### config.mk
export PLATFORM = ihp-sg13g2
export DESIGN_NAME = reg_wb_queue
export DESIGN_NICKNAME = d
export VERILOG_FILES = /design/src/rtl/reg_wb_queue.sv
export SDC_FILE = /design/constraint.sdc
export NUM_CORES = 1
export LEC_CHECK = 0
export BUFFER_PORTS_ARGS = -buffer_cell sg13g2_buf_4
export CAP_MARGIN = 20
export CELL_PAD_IN_SITES_DETAIL_PLACEMENT = 0
export CELL_PAD_IN_SITES_GLOBAL_PLACEMENT = 2
export CORE_ASPECT_RATIO = 0.9
export CORE_MARGIN = 24
export CORE_UTILIZATION = 34
export CTS_BUF_LIST = sg13g2_buf_4 sg13g2_buf_8 sg13g2_buf_16
export DETAILED_ROUTE_END_ITERATION = 6
export GPL_TIMING_DRIVEN = 0
export HOLD_SLACK_MARGIN = 0.08
export PLACE_DENSITY_LB_ADDON = 0.1
export SLEW_MARGIN = 15
export SYNTH_ARGS = -nofsm -noshare
export SYNTH_HDL_FRONTEND = slang
export SYNTH_SLANG_ARGS = --single-unit
### constraint.sdc
create_clock -name clk -period 1.5 [get_ports clk]
set_input_delay 0.3 -clock clk [delete_from_list [all_inputs] [get_ports clk]]
set_output_delay 0.3 -clock clk [all_outputs]
set_load 0.005 [all_outputs]
### src/rtl/reg_wb_queue.sv
// Write-back queue feeding the register-file write port, with bypass lookup.
// Define WBQ_BYPASS_EN to build the bypass compare logic.
module reg_wb_queue #(
  parameter int DEPTH = 4,
  parameter int CW    = 3
) (
  input  logic          clk,
  input  logic          rst_n,
  input  logic          mem_valid,
  output logic          mem_ready,
  input  logic [4:0]    mem_addr,
  input  logic [31:0]   mem_data,
  input  logic          alu_valid,
  output logic          alu_ready,
  input  logic [4:0]    alu_addr,
  input  logic [31:0]   alu_data,
  output logic          regWr,
  output logic [4:0]    addrWr,
  output logic [31:0]   wr_data,
  input  logic [4:0]    byp_addr0,
  input  logic [4:0]    byp_addr1,
  output logic          byp_hit0,
  output logic          byp_hit1,
  output logic [31:0]   byp_data0,
  output logic [31:0]   byp_data1,
  output logic [CW-1:0] count
);

  localparam int AW = CW - 1;

  logic [4:0]    q_addr [DEPTH];
  logic [31:0]   q_data [DEPTH];
  logic [AW-1:0] rptr;
  logic [AW-1:0] wptr;
  logic [CW-1:0] cnt;
  logic          mem_push;
  logic          alu_push;
  logic          pop;

  // MEM owns the last free slot; free space ignores a same-cycle pop
  assign mem_ready = rst_n && (cnt < CW'(DEPTH));
  assign alu_ready = rst_n &&
    ((cnt <= CW'(DEPTH - 2)) ||
     ((cnt < CW'(DEPTH)) && !mem_valid));

  assign mem_push = mem_valid && mem_ready &&
    (mem_addr != 5'd0);
  assign alu_push = alu_valid && alu_ready &&
    (alu_addr != 5'd0);
  assign pop   = (cnt != '0);
  assign count = cnt;

  always_ff @(posedge clk) begin
    if (!rst_n) begin
      rptr    <= '0;
      wptr    <= '0;
      cnt     <= '0;
      regWr   <= 1'b0;
      addrWr  <= '0;
      wr_data <= '0;
    end else begin
      if (pop) begin
        regWr   <= 1'b1;
        addrWr  <= q_addr[rptr];
        wr_data <= q_data[rptr];
        rptr    <= rptr + AW'(1);
      end else begin
        regWr <= 1'b0;
      end
      wptr <= wptr + AW'(mem_push) + AW'(alu_push);
      cnt  <= cnt + CW'(mem_push) + CW'(alu_push)
            - CW'(pop);
    end
  end

  // MEM lands first so it is the older of a same-edge pair
  always_ff @(posedge clk) begin
    if (mem_push) begin
      q_addr[wptr] <= mem_addr;
      q_data[wptr] <= mem_data;
    end
    if (alu_push) begin
      q_addr[wptr + AW'(mem_push)] <= alu_addr;
      q_data[wptr + AW'(mem_push)] <= alu_data;
    end
  end

`ifdef WBQ_BYPASS_EN
  function automatic logic [32:0] lookup(
    input logic [4:0] a
  );
    logic [32:0]   r;
    logic [AW-1:0] idx;
    r = '0;
    if (regWr && (addrWr == a))
      r = {1'b1, wr_data};
    // oldest to youngest, so the youngest match wins
    for (int j = 0; j < DEPTH; j++) begin
      idx = rptr + AW'(j);
      if ((CW'(j) < cnt) && (q_addr[idx] == a))
        r = {1'b1, q_data[idx]};
    end
    if (a == 5'd0)
      r = '0;
    return r;
  endfunction

  always_comb begin
    {byp_hit0, byp_data0} = lookup(byp_addr0);
    {byp_hit1, byp_data1} = lookup(byp_addr1);
  end
`else
  logic unused_byp;
  assign unused_byp = ^{byp_addr0, byp_addr1};
  assign byp_hit0   = 1'b0;
  assign byp_hit1   = 1'b0;
  assign byp_data0  = '0;
  assign byp_data1  = '0;
`endif

endmodule

==> results of run 1 <==
-- synthesized netlist by cell type (all sizes together), types with 3 or more instances --
cell type / count
a22oi: 111
inv: 188
xnor2: 3
buf: 147
nand3b: 3
mux2: 3
nor2: 9
nand2b: 37
dfrbpq: 193
a221oi: 38
a21o: 38
or2: 3
nor3: 4
o21ai: 113
nand2: 41
a21oi: 41
nor2b: 4
and2: 10
mux4: 37
-- state kept, by name (all words and copies together), names as in the netlist --
name and count:
wr_data 32, wptr 2, q_addr 20, regWr 1, count 3, q_data 128, rptr 2, addrWr 5
-- per-layer routing --
layer / vias to the layer above / GRT usage, % / wire [um]
Metal5: - / 0 / 0
Metal4: 0 / 0.191 / 1110
Metal3: 173 / 14.5 / 23700
Metal2: 4043 / 19.9 / 26700
Metal1: 4608 / - / -
-- worst paths after layout --
| path | from | end | slack, ps |
|---|---|---|---|
| worst max register to register | count[2] | q_data[1][6] | -110 |
| worst max-delay path | count[2] | q_data[1][6] | -110 |
| worst min register to register | wr_data[26] | wr_data[26] | 290 |
| worst min-delay path | alu_data[7] | q_data[3][7] | 120 |
-- logic make-up (layout without fill, tap and decap cells) --
kind of cell    Yosys count  count (layout)  share of synthesized area, %
compound gates          341             341                          20.0
buf+inv                 335             666                          14.0
flops                   193             193                          52.0
simple gates            115             115                          5.36
mux                      40              40                          8.06
xor+xnor                  5               5                         0.399
other cells               2             259                        0.0799
-- repair_timing --
item	4_1_cts	5_1_grt
endpoints found under the hold margin	2	18
gates resized for setup	212	72
setup buffers	61	21
pin swaps	25	65
setup endpoints to repair	187	171
hold buffers	2	17
-- power by group --
part           switching, mW  total (mW)  internal (mW)
Combinational           1.45        3.44           1.99
Clock                   1.67        4.84           3.17
Sequential             0.595        10.0           9.40
-- layout make-up --
type,count,area (um^2)
sequential,193,9460
clock buffer,49,1500
buffer,142,1980
timing repair buffer,286,4860
tie,259,1880
multi-input combinational,501,6180
fill,2985,25500
clock inverter,1,5.44
inverter,188,1020
-- cells in the final DEF, fill, tap and decap left out, drive strengths merged --
cell type and instances:
a21o 38, a21oi 41, a221oi 38, a22oi 111, and2 10, and3 1, buf 458, dfrbpq 193
dlygate4sd3 19, inv 189, mux2 3, mux4 37, nand2 41, nand2b 37, nand3 1, nand3b 3
nor2 9, nor2b 4, nor3 4, nor4 2, o21ai 113, or2 3, tiehi 193, tielo 66
xnor2 3, xor2 2
-- through the flow --
| step | setup WS, ps | setup TNS [ps] | power, mW | hold slack, ps |
|---|---|---|---|---|
| floorplan | 71.1 | 0 | 11.8 | 276 |
| global placement | -391 | -49940 | 12.9 | 287 |
| detailed placement | -1110 | -143890 | 13.0 | 288 |
| CTS | -110 | -4160 | 18.2 | 85.9 |
| global route | -229 | -16790 | 19.0 | 80.4 |
| finish | -111 | -3890 | 18.3 | 121 |
-- worst max-delay path: stages, from the launching register on --
cell,delay [ps]
sg13g2_dfrbpq_2,190
sg13g2_nand3b_1,150
sg13g2_a21oi_2,110
sg13g2_buf_8,100
sg13g2_buf_16,70
sg13g2_xor2_1,140
sg13g2_nand3b_1,110
sg13g2_buf_4,110
sg13g2_buf_16,80
sg13g2_buf_16,80
sg13g2_buf_16,70
sg13g2_a221oi_1,150
sg13g2_a21o_1,120
==> results.txt, run 1 <==
The maximum number of pins on one net before global-route repair is 17. The number of hold-slack violations in the final timing report is 0. By startpoint and endpoint, the worst setup path is classified as reg2reg. The depth of the worst register-to-register path is 12. The mean area per synthesized cell came out at 17.6 um^2.

The first detailed-routing pass ran for 5 iterations. The non-filler instance count after layout came out at 1619. The normalized max-slew margin came out at 83.4%. The first global-routing pass estimated 74000 um of wire.

The data required time of the worst path came out at 1760 ps. Setup repair after global routing could not meet its margin everywhere. At the pin with the least slew margin, the transition time is 417 ps. Setup slack on the critical path of the routed design comes to -111 ps. Compared with the post-synthesis result, the final layout area differs by 48.0%. The share of the synthesized area in the top cell type is 52.0%.

The total DRC errors in the routed layout came out at 0. The total congestion overflow is 0. In this run the vertical extent of the chip is 267 um.

The placed instance count came out at 1484. The number of pins with negative max-slew slack in the final report is 0. The die covers 78000 um^2. The worst-path maximum fanout is 8. The post-detailed-route via-to-cell ratio came out at 5.45. The checks that failed: max-fanout violations, negative setup slack. The count of H-tree levels built during CTS came out at 5. The buffer type at the clock tree root is sg13g2_buf_8. The instance count of the mapped netlist came out at 1031. The critical path arrival is 1880 ps. The mapped cell area is 18200 um^2. The cell area after layout is 26900 um^2. The worst path uses 107% of the clock period.

The most used flip-flop cell after synthesis is sg13g2_dfrbpq_1. The biggest area contributor in the post-synthesis netlist is sg13g2_dfrbpq_1. The via count of the routed design is 8824. The number of DRC markers in iteration 0 came out at 331.

The final weighted congestion in routability-driven placement came out at 0.529. The number of distinct standard cells referenced by the synthesized netlist came out at 31. The area of the core region came out at 52400 um^2. The initial utilization of the core area, before any placement, comes to 34.7%. The die is 292 um wide. The worst setup skew after layout is 26.7 ps. Timing would allow up to 0.621 GHz. Tap insertion was completed with 0 tapcells.

The total global routing track utilization came out at 8.53%. The worst-case IR drop observed on VDD is 16.1 mV. The number of violations of the max-capacitance limit is 0. The top-level port count came out at 197.

Port buffering added 120 buffers. The post-layout minimum cycle time is 1610 ps. The max-fanout violation count came out at 1. Of the cells placed in the final design, the portion with a size suffix greater than 1 is 20.2%. The flow ran to the end, but the final reports show violations. STA classifies the critical path endpoint as a flop.

The total length of routed wires is 51500 um. The number of buffers created by CTS is 49. After floorplanning, the core was divided into 57 placement rows. The repair_antennas step left the layout with diodes totalling 0.

The sink count of the clock tree is 193. After synthesis, the cell types taking the most area are sg13g2_dfrbpq_1 (52%), sg13g2_mux4_1 (7.8%), sg13g2_a22oi_1 (6.6%). For this run, the register share of the synthesized area comes to 52.0%. The clock network latency to the later pin of the worst-skew pair came out at 390 ps.

The number of antenna violations at the first check in global routing came out at 0. In this run the static leakage power is 1820 nW. STA classifies the critical path startpoint as a flop.

The worst hold path depth is 3. The post-detailed-route wirelength per cell came out at 31.8 um. After detailed placement, the total cell area comes to 22300 um^2. The final layout net count came out at 1708. The post-CTS clock slew at the launch and capture registers of the worst setup and hold paths came out at 30 ps. The warning count from the yosys run is 1. The half-perimeter wire length after detailed placement came out at 38600 um. The number of global-route vias before repair came to 9252. The maximum clock insertion buffer count is 3. The final design utilization is 51.3%. The worst min-delay path class is in2reg.

The final number of setup-violating endpoints came out at 104. Power spread over the standard cell area amounts to 680 nW/um^2. TritonCTS built the clock tree. Once detail routing completed, the nets flagged for antenna violations numbered 0. The number of synthesized register bits came out at 193.
No activity file was read; power rests on OpenSTA's default activity.
==> inputs of run 2 (changes only) <==
==> config.mk (replaced) <==
export PLATFORM = ihp-sg13g2
export DESIGN_NAME = reg_wb_queue
export DESIGN_NICKNAME = d
export VERILOG_FILES = /design/src/rtl/reg_wb_queue.sv
export SDC_FILE = /design/constraint.sdc
export NUM_CORES = 1
export LEC_CHECK = 0
export ABC_AREA = 1
export BUFFER_PORTS_ARGS = -buffer_cell sg13g2_buf_4
export CAP_MARGIN = 20
export CORE_ASPECT_RATIO = 0.9
export CORE_MARGIN = 24
export CORE_UTILIZATION = 50
export CTS_BUF_LIST = sg13g2_buf_4 sg13g2_buf_8 sg13g2_buf_16
export DETAILED_ROUTE_END_ITERATION = 6
export GPL_TIMING_DRIVEN = 0
export HOLD_SLACK_MARGIN = 0.08
export PLACE_DENSITY = 0.76
export SLEW_MARGIN = 15
export SYNTH_ARGS = -nofsm -noshare
export SYNTH_HDL_FRONTEND = slang
export SYNTH_SLANG_ARGS = --single-unit
==> results.txt, run 2 <==
The floorplan has 49 rows. For the finished layout, the period the worst path requires is 1540 ps. The tightest hold margin is 121 ps.

Along the worst path, the maximum fanout reaches 8. The worst hold path begins at mem_data[15]. The number of antenna violations at the first check in global routing is 0.

The final reports fail on max-fanout violations, negative setup slack. Ranked by instance count, the synthesized netlist is headed by sg13g2_nand2_1 (350), sg13g2_dfrbpq_1 (193), sg13g2_a21oi_1 (153). Among all flip-flop cells after synthesis, the most frequent one is sg13g2_dfrbpq_1.

The buffer type at the clock tree root is sg13g2_buf_8. The flow ran to the end, but the final reports show violations. In this run, synthesis produced a sequential element count of 193. The maximum number of pins on one net before global-route repair came out at 17. The sink count of the clock tree is 193. The wire length of the first global-routing pass is 78300 um. The max-fanout violation count is 1.

The worst setup slack after placement came out at -836 ps. The register with the most flip-flops in the layout has 128 of them. The design draws 22.2 mW. The maximum clock insertion buffer count came out at 3. The final worst-path setup slack came out at -39.3 ps.

Internal power comes to 16.2 mW. The final layout net count is 2025. The number of global-route vias before repair is 10400. The static leakage is 904 nW. The normalized max-slew margin came out at 88.2%. The clock network latency to the later pin of the worst-skew pair is 380 ps. Sequential elements use 47.6% of the synthesized area.

The number of pins with negative max-slew slack in the final report came out at 0. The effective utilization at floorplan came out at 51.1%. The clock network fraction of total power is 21.9%. The layout-stage area growth over the synthesis result came out at 44.6%. Across the VDD grid, the largest voltage drop is 14.5 mV. The critical path capture point type is a flop. The warning count from the yosys run is 1. The maximum clock rate is 0.650 GHz. The cell area after layout came out at 28700 um^2.

The post-detailed-route via-to-cell ratio is 5.63. The share of total power in sequential cells came out at 48.8%. The worst setup path is launched from a flop. The switching power is 5.92 mW.

The final weighted congestion in routability-driven placement is 0.500. The die is 258 um wide. The final period utilization came out at 103%. The worst setup skew after layout is 8.33 ps. In this run, the combinational gates consume 29.3% of the power. Cells with a size suffix above 1 make up 27.4% of the layout. The most frequently used cell type in the post-synthesis netlist is sg13g2_nand2_1.

Max-cap violations in this run came to 0. The worst setup path is of the reg2reg kind. The pin slew with the least headroom to its limit is 297 ps. TritonCTS built the clock tree.

In this run the remaining antenna-violating nets after routing total 0. The worst min-delay path class is in2reg. Net switching is 26.7% of the power. Setup repair after global routing could not meet its margin everywhere. Yosys attributes the largest share of cell area to sg13g2_dfrbpq_1 (48%), sg13g2_nand2_1 (13%), sg13g2_a21oi_1 (7.0%). The final number of setup-violating endpoints came out at 13.

The post-detailed-route wirelength per cell came out at 29.7 um. The number of hold-slack violations in the final timing report is 0. For this block, the via count after detailed routing is 10900. At the end of the flow the core is filled with cells to 74.0%. The final antenna diode count came out at 0.

For this floorplan the total number of well-tap instances is 0. The length of the first detailed-routing pass in iterations is 5. The count of H-tree levels built during CTS came out at 5. After clock tree synthesis, the clock-pin slew on the worst setup and hold paths is 30 ps. In this run the cell area of the synthesized design comes to 19900 um^2.

The number of distinct standard cells referenced by the synthesized netlist came out at 27. The critical path arrival is 1790 ps. The count of input and output buffers is 119. Once placement finished, the instance area stood at 24100 um^2. The die extent in y is 237 um. The worst flop-to-flop path startpoint is count[2]. The detailed router finished its first iteration with 752 violations.

The share of the synthesized area in the top cell type is 47.6%. The total DRC errors in the routed layout is 0. The library cells used most frequently in the layout, excluding fill and tap cells, are sg13g2_nand2_1 (255), sg13g2_tiehi (193), sg13g2_dfrbpq_1 (190). The half-perimeter wire length after detailed placement came out at 41000 um. The total congestion overflow is 0. The data required time of the worst path came out at 1750 ps. The largest register by flop count is q_data.

The area of the core region came out at 38900 um^2. Wires add up to 57400 um. The number of buffers created by CTS came out at 49. The top-level port count is 197. In the final layout, the registers with the most flip-flops are q_data x128, wr_data x32, q_addr x20. Leaving out fill and tap cells, the most frequent cell in the layout is sg13g2_nand2_1. The power per cell area came out at 772 nW/um^2. The instance count of the mapped netlist is 1347.

The most critical setup path has its startpoint at count[2]. The mean area per synthesized cell is 14.8 um^2. Of all cell types, the one taking the most synthesized area is sg13g2_dfrbpq_1. The die covers 61200 um^2.

Global routing used 11.4% of the available tracks.
[run 2: area by class of cell]
class / count / area (um^2)
tie: 259 / 1880
timing repair buffer: 285 / 4520
fill: 1642 / 10100
multi-input combinational: 913 / 8800
sequential: 193 / 9460
clock buffer: 49 / 1500
inverter: 86 / 477
clock inverter: 1 / 5.44
buffer: 150 / 2090
[run 2: path summary, 6_finish.rpt]
check                  end  slack (ps)  cells after the start
max          q_data[1][19]         -40                     15
min          q_data[3][15]         120                      3
max reg2reg  q_data[1][19]         -40                     15
min reg2reg   q_addr[2][3]         290                      2
[run 2: repair_timing]
item                                    CTS  global route
endpoints found under the setup margin  175           149
resized for setup                       122           268
pin swaps                                 6            29
gates cloned                              0             0
hold buffers                              0             0
setup buffers                            55            46
[run 2: cell families (layout without fill, tap and decap cells)]
| family | after synthesis | in the layout | synth area share (%) |
|---|---|---|---|
| and+or+nand+nor | 603 | 603 | 24.0 |
| AOI/OAI and AO/OA | 271 | 271 | 13.8 |
| buffers and inverters | 239 | 571 | 11.0 |
| DFF | 193 | 193 | 47.6 |
| muxes | 37 | 37 | 3.38 |
| other | 2 | 259 | 0.0731 |
| xor gates and xnor gates | 2 | 2 | 0.146 |
[run 2: power groups by stage]
stage / Clock, mW / Sequential (mW) / Combinational, mW
detailed placement: 0 / 10.8 / 5.47
finish: 4.85 / 10.8 / 6.49
global route: 5.06 / 11.0 / 7.06
CTS: 4.82 / 10.7 / 5.71
floorplan: 0 / 10.6 / 3.25
global placement: 0 / 10.7 / 5.06
[run 2: metal layers]
layer / global-route usage (%) / routed length (um)
Metal2: 28.1 / 29700
Metal3: 18.1 / 23400
Metal4: 0.696 / 4240
Metal5: 0 / 98
[run 2: worst max-delay path: stages (launching register included)]
cell and delay (ps):
sg13g2_dfrbpq_2 190, sg13g2_inv_2 40, sg13g2_nand2_2 70, sg13g2_nor2b_2 110, sg13g2_nand2_2 90, sg13g2_nor2b_2 130, sg13g2_inv_2 60, sg13g2_o21ai_1 80
sg13g2_nand2_2 120, sg13g2_buf_8 110, sg13g2_buf_16 80, sg13g2_buf_16 80, sg13g2_buf_16 80, sg13g2_a21oi_2 50, sg13g2_nand2_1 80, sg13g2_nand2_1 50
[run 2: through the flow]
step | std cells | setup TNS [ps]
finish | 1936 | -111
CTS | 1907 | -49.4
global route | 1936 | -7810
floorplan | 1604 | 0
detailed placement | 1807 | -90310
global placement | 1723 | -12640
==> inputs of run 3 (changes only) <==
--- a/config.mk
+++ b/config.mk
@@ -15,7 +15,7 @@
 export DETAILED_ROUTE_END_ITERATION = 6
 export GPL_TIMING_DRIVEN = 0
 export HOLD_SLACK_MARGIN = 0.08
-export PLACE_DENSITY = 0.76
+export PLACE_DENSITY = 0.84
 export SLEW_MARGIN = 15
 export SYNTH_ARGS = -nofsm -noshare
 export SYNTH_HDL_FRONTEND = slang
==> results.txt, run 3 (synthesis gave the netlist of run 2 again) <==
The largest stage delay on the critical path is 190 ps. The cell area after placement came out at 24100 um^2. Setup repair after global routing could not meet its margin everywhere. The tool flagged a number of max-cap violations equal to 0. The first global-routing pass estimated 80600 um of wire. The number of rows created at floorplan came out at 49. The later pin in the worst-skew pair is clocked with a latency of 380 ps.

STA classifies the critical path endpoint as a flop. The tap cell count is 0. The library cell used most frequently in the layout, excluding fill and tap cells, is sg13g2_nand2_1. The effective utilization at floorplan is 51.1%. The accumulated negative setup slack is -15020 ps.

The worst hold path begins at mem_data[10]. The flip-flop count of the largest register, all copies and words added came out at 128. At the end of the flow the core is filled with cells to 75.1%. The total congestion overflow is 0. The run finished, with violations left. Across the VDD grid, the largest voltage drop is 34.1 mV. The maximum clock rate came out at 0.573 GHz. The congestion estimate from routability-driven global placement came to 0.506.

The top-level port count came out at 197. Traced cell by cell, the critical path runs through inv_2 > nand2_2 > nor2b_2 > nand2_2 > nor2b_2 > buf_1 > nor2_2 > nand3_1 > buf_2 > buf_8 > buf_16 > buf_8 > buf_16 > buf_2 > or2_1 > nand2_1 > nand2_1. The floorplan step defined a die boundary enclosing 61200 um^2. The final number of setup-violating endpoints came out at 147.

The post-CTS clock slew at the launch and capture registers of the worst setup and hold paths is 30 ps. The critical path arrival is 2000 ps. The number of buffers created by CTS is 49. The number of placed instances, taps included, is 1807. The pin slew with the least headroom to its limit is 328 ps. The startpoint identified for the worst register-to-register timing path is count[2]. The critical path in this run is classified as reg2reg.

The sink count of the clock tree is 193. Buffers placed on the I/O ports in this run total 119. The analysis attributes to cell leakage a power of 914 nW. The number of antenna violations at the first check in global routing is 0. The max-fanout violation count is 1. The total global routing track utilization is 11.7%. The final worst-path setup slack came out at -246 ps. The critical path contains buffers and inverters numbering 8 combined. The largest registers in the layout are q_data x128, wr_data x32, q_addr x20. The half-perimeter wire length after detailed placement is 41100 um. The final antenna diode count is 0. The normalized max-slew margin is 86.9%.

q_data holds more flip-flops than any other register. The length of the first detailed-routing pass in iterations came out at 5. The power per cell area came out at 782 nW/um^2.

In the layout the commonest cells are sg13g2_nand2_1 (213), sg13g2_tiehi (193), sg13g2_dfrbpq_1 (190). The maximum clock insertion buffer count came out at 3. The clock arrives with 9.72 ps of skew.

After detailed routing, the number of remaining DRC violations is 0. The post-detailed-route via-to-cell ratio is 6.20. The checks that failed: max-fanout violations, negative setup slack. The depth of the worst register-to-register path is 17. The data required time of the worst path is 1750 ps.

The cell area after layout is 29200 um^2. TritonCTS built the clock tree. The tightest min-delay check is of the in2reg type. In this run the critical register-to-register path is captured at q_data[1][31]. The internal reg-to-reg setup slack is -250 ps. The die extent in y is 237 um. The maximum number of pins on one net before global-route repair came out at 17.

Dividing the detail-routed wire length by the instance count gives 34.5 um. The total length of routed wires came out at 66600 um. The largest delay contributor family on the critical path is simple AND/OR/NAND/NOR gates. The design draws 22.8 mW. The critical path's slowest cell is sg13g2_dfrbpq_2. The final layout net count came out at 2020. The buffer type at the clock tree root is sg13g2_buf_8. The post-layout minimum cycle time is 1750 ps.

In this run the remaining antenna-violating nets after routing total 0. For hold timing, the worst endpoint is q_data[3][10]. The number of pins with negative max-slew slack in the final report came out at 0. STA classifies the critical path startpoint as a flop. After floorplanning, the core was sized to cover 38900 um^2. The final period utilization came out at 116%. The worst hold path was traced through 3 stages. The routed layout has 12000 vias. The H-tree generated during clock tree synthesis spans 5 levels. The share of final-layout standard cells stronger than drive strength 1 is 30.5%.

OpenSTA, run right after detailed placement, puts the worst setup slack at -824 ps. The horizontal die dimension came out at 258 um. The number of hold-slack violations in the final timing report came to 0. After the first detailed-routing iteration, the DRC count stood at 1230.

The tightest hold margin came out at 119 ps. Along the worst path, the maximum fanout reaches 7. The number of global-route vias before repair is 10600.

The non-filler instance count after layout is 1931. From synthesis to final layout, the design area changed by 46.8%.
[run 3: cell types whose count changed in the layout (fill, tap and decap cells not counted)]
cell	before	now
sg13g2_buf_16	62	73
sg13g2_nand2_1	255	213
sg13g2_buf_1	184	166
sg13g2_nand2_2	129	171
sg13g2_a21oi_2	78	83
sg13g2_buf_4	135	139
sg13g2_a21oi_1	115	110
sg13g2_dlygate4sd3_1	0	2
sg13g2_buf_2	29	36
sg13g2_buf_8	74	63
[run 3: what timing repair did]
action                                 in CTS  in global routing
gates cloned                                0                  0
endpoints found under the hold margin       1                  1
hold buffers                                1                  1
setup endpoints to repair                 173                167
gates resized for setup                   170                282
pin swaps                                  15                 42
setup buffers                              40                 47
[run 3: worst reg2reg max path: stages, from the launching register on]
cell and delay [ps]:
sg13g2_dfrbpq_2 190, sg13g2_inv_2 40, sg13g2_nand2_2 70, sg13g2_nor2b_2 110, sg13g2_nand2_2 100, sg13g2_nor2b_2 150
sg13g2_buf_1 120, sg13g2_nor2_2 50, sg13g2_nand3_1 60, sg13g2_buf_2 100, sg13g2_buf_8 80, sg13g2_buf_16 80
sg13g2_buf_8 90, sg13g2_buf_16 70, sg13g2_buf_2 70, sg13g2_or2_1 80, sg13g2_nand2_1 90, sg13g2_nand2_1 70
[run 3: worst max path at each step]
stage / start / endpoint / slack, ps / cells past startpoint
after floorplan: rst_n / q_data[2][11] / 150 / 13
after CTS: count[2] / count[2] / -40 / 18
after global routing: count[2] / q_data[1][31] / -340 / 17
after detailed placement: mem_addr[1] / q_data[2][21] / -820 / 14
final: count[2] / q_data[1][31] / -250 / 17
after global placement: mem_addr[1] / q_data[0][12] / -130 / 11
[run 3: final cells by class]
class	instances	area (um^2)
Buffer	148	2130
Clock buffer	49	1500
Clock inverter	1	5.44
Fill cell	1483	9670
Inverter	86	477
Multi-Input combinational cell	913	8980
Sequential cell	193	9460
Tie cell	259	1880
Timing Repair Buffer	282	4750
[run 3: power breakdown]
part / internal (mW) / switching [mW]
logic: 3.26 / 3.68
registers: 9.96 / 0.978
clock network: 3.17 / 1.77
total: 16.4 / 6.43
[run 3: per-layer routing]
metal / vias to the layer above / routed length [um] / GRT usage [%]
Metal1: 5339 / - / -
Metal2: 5606 / 32600 / 29.7
Metal3: 1009 / 25400 / 17.7
Metal4: 13 / 8490 / 0.998
Metal5: - / 94 / 0
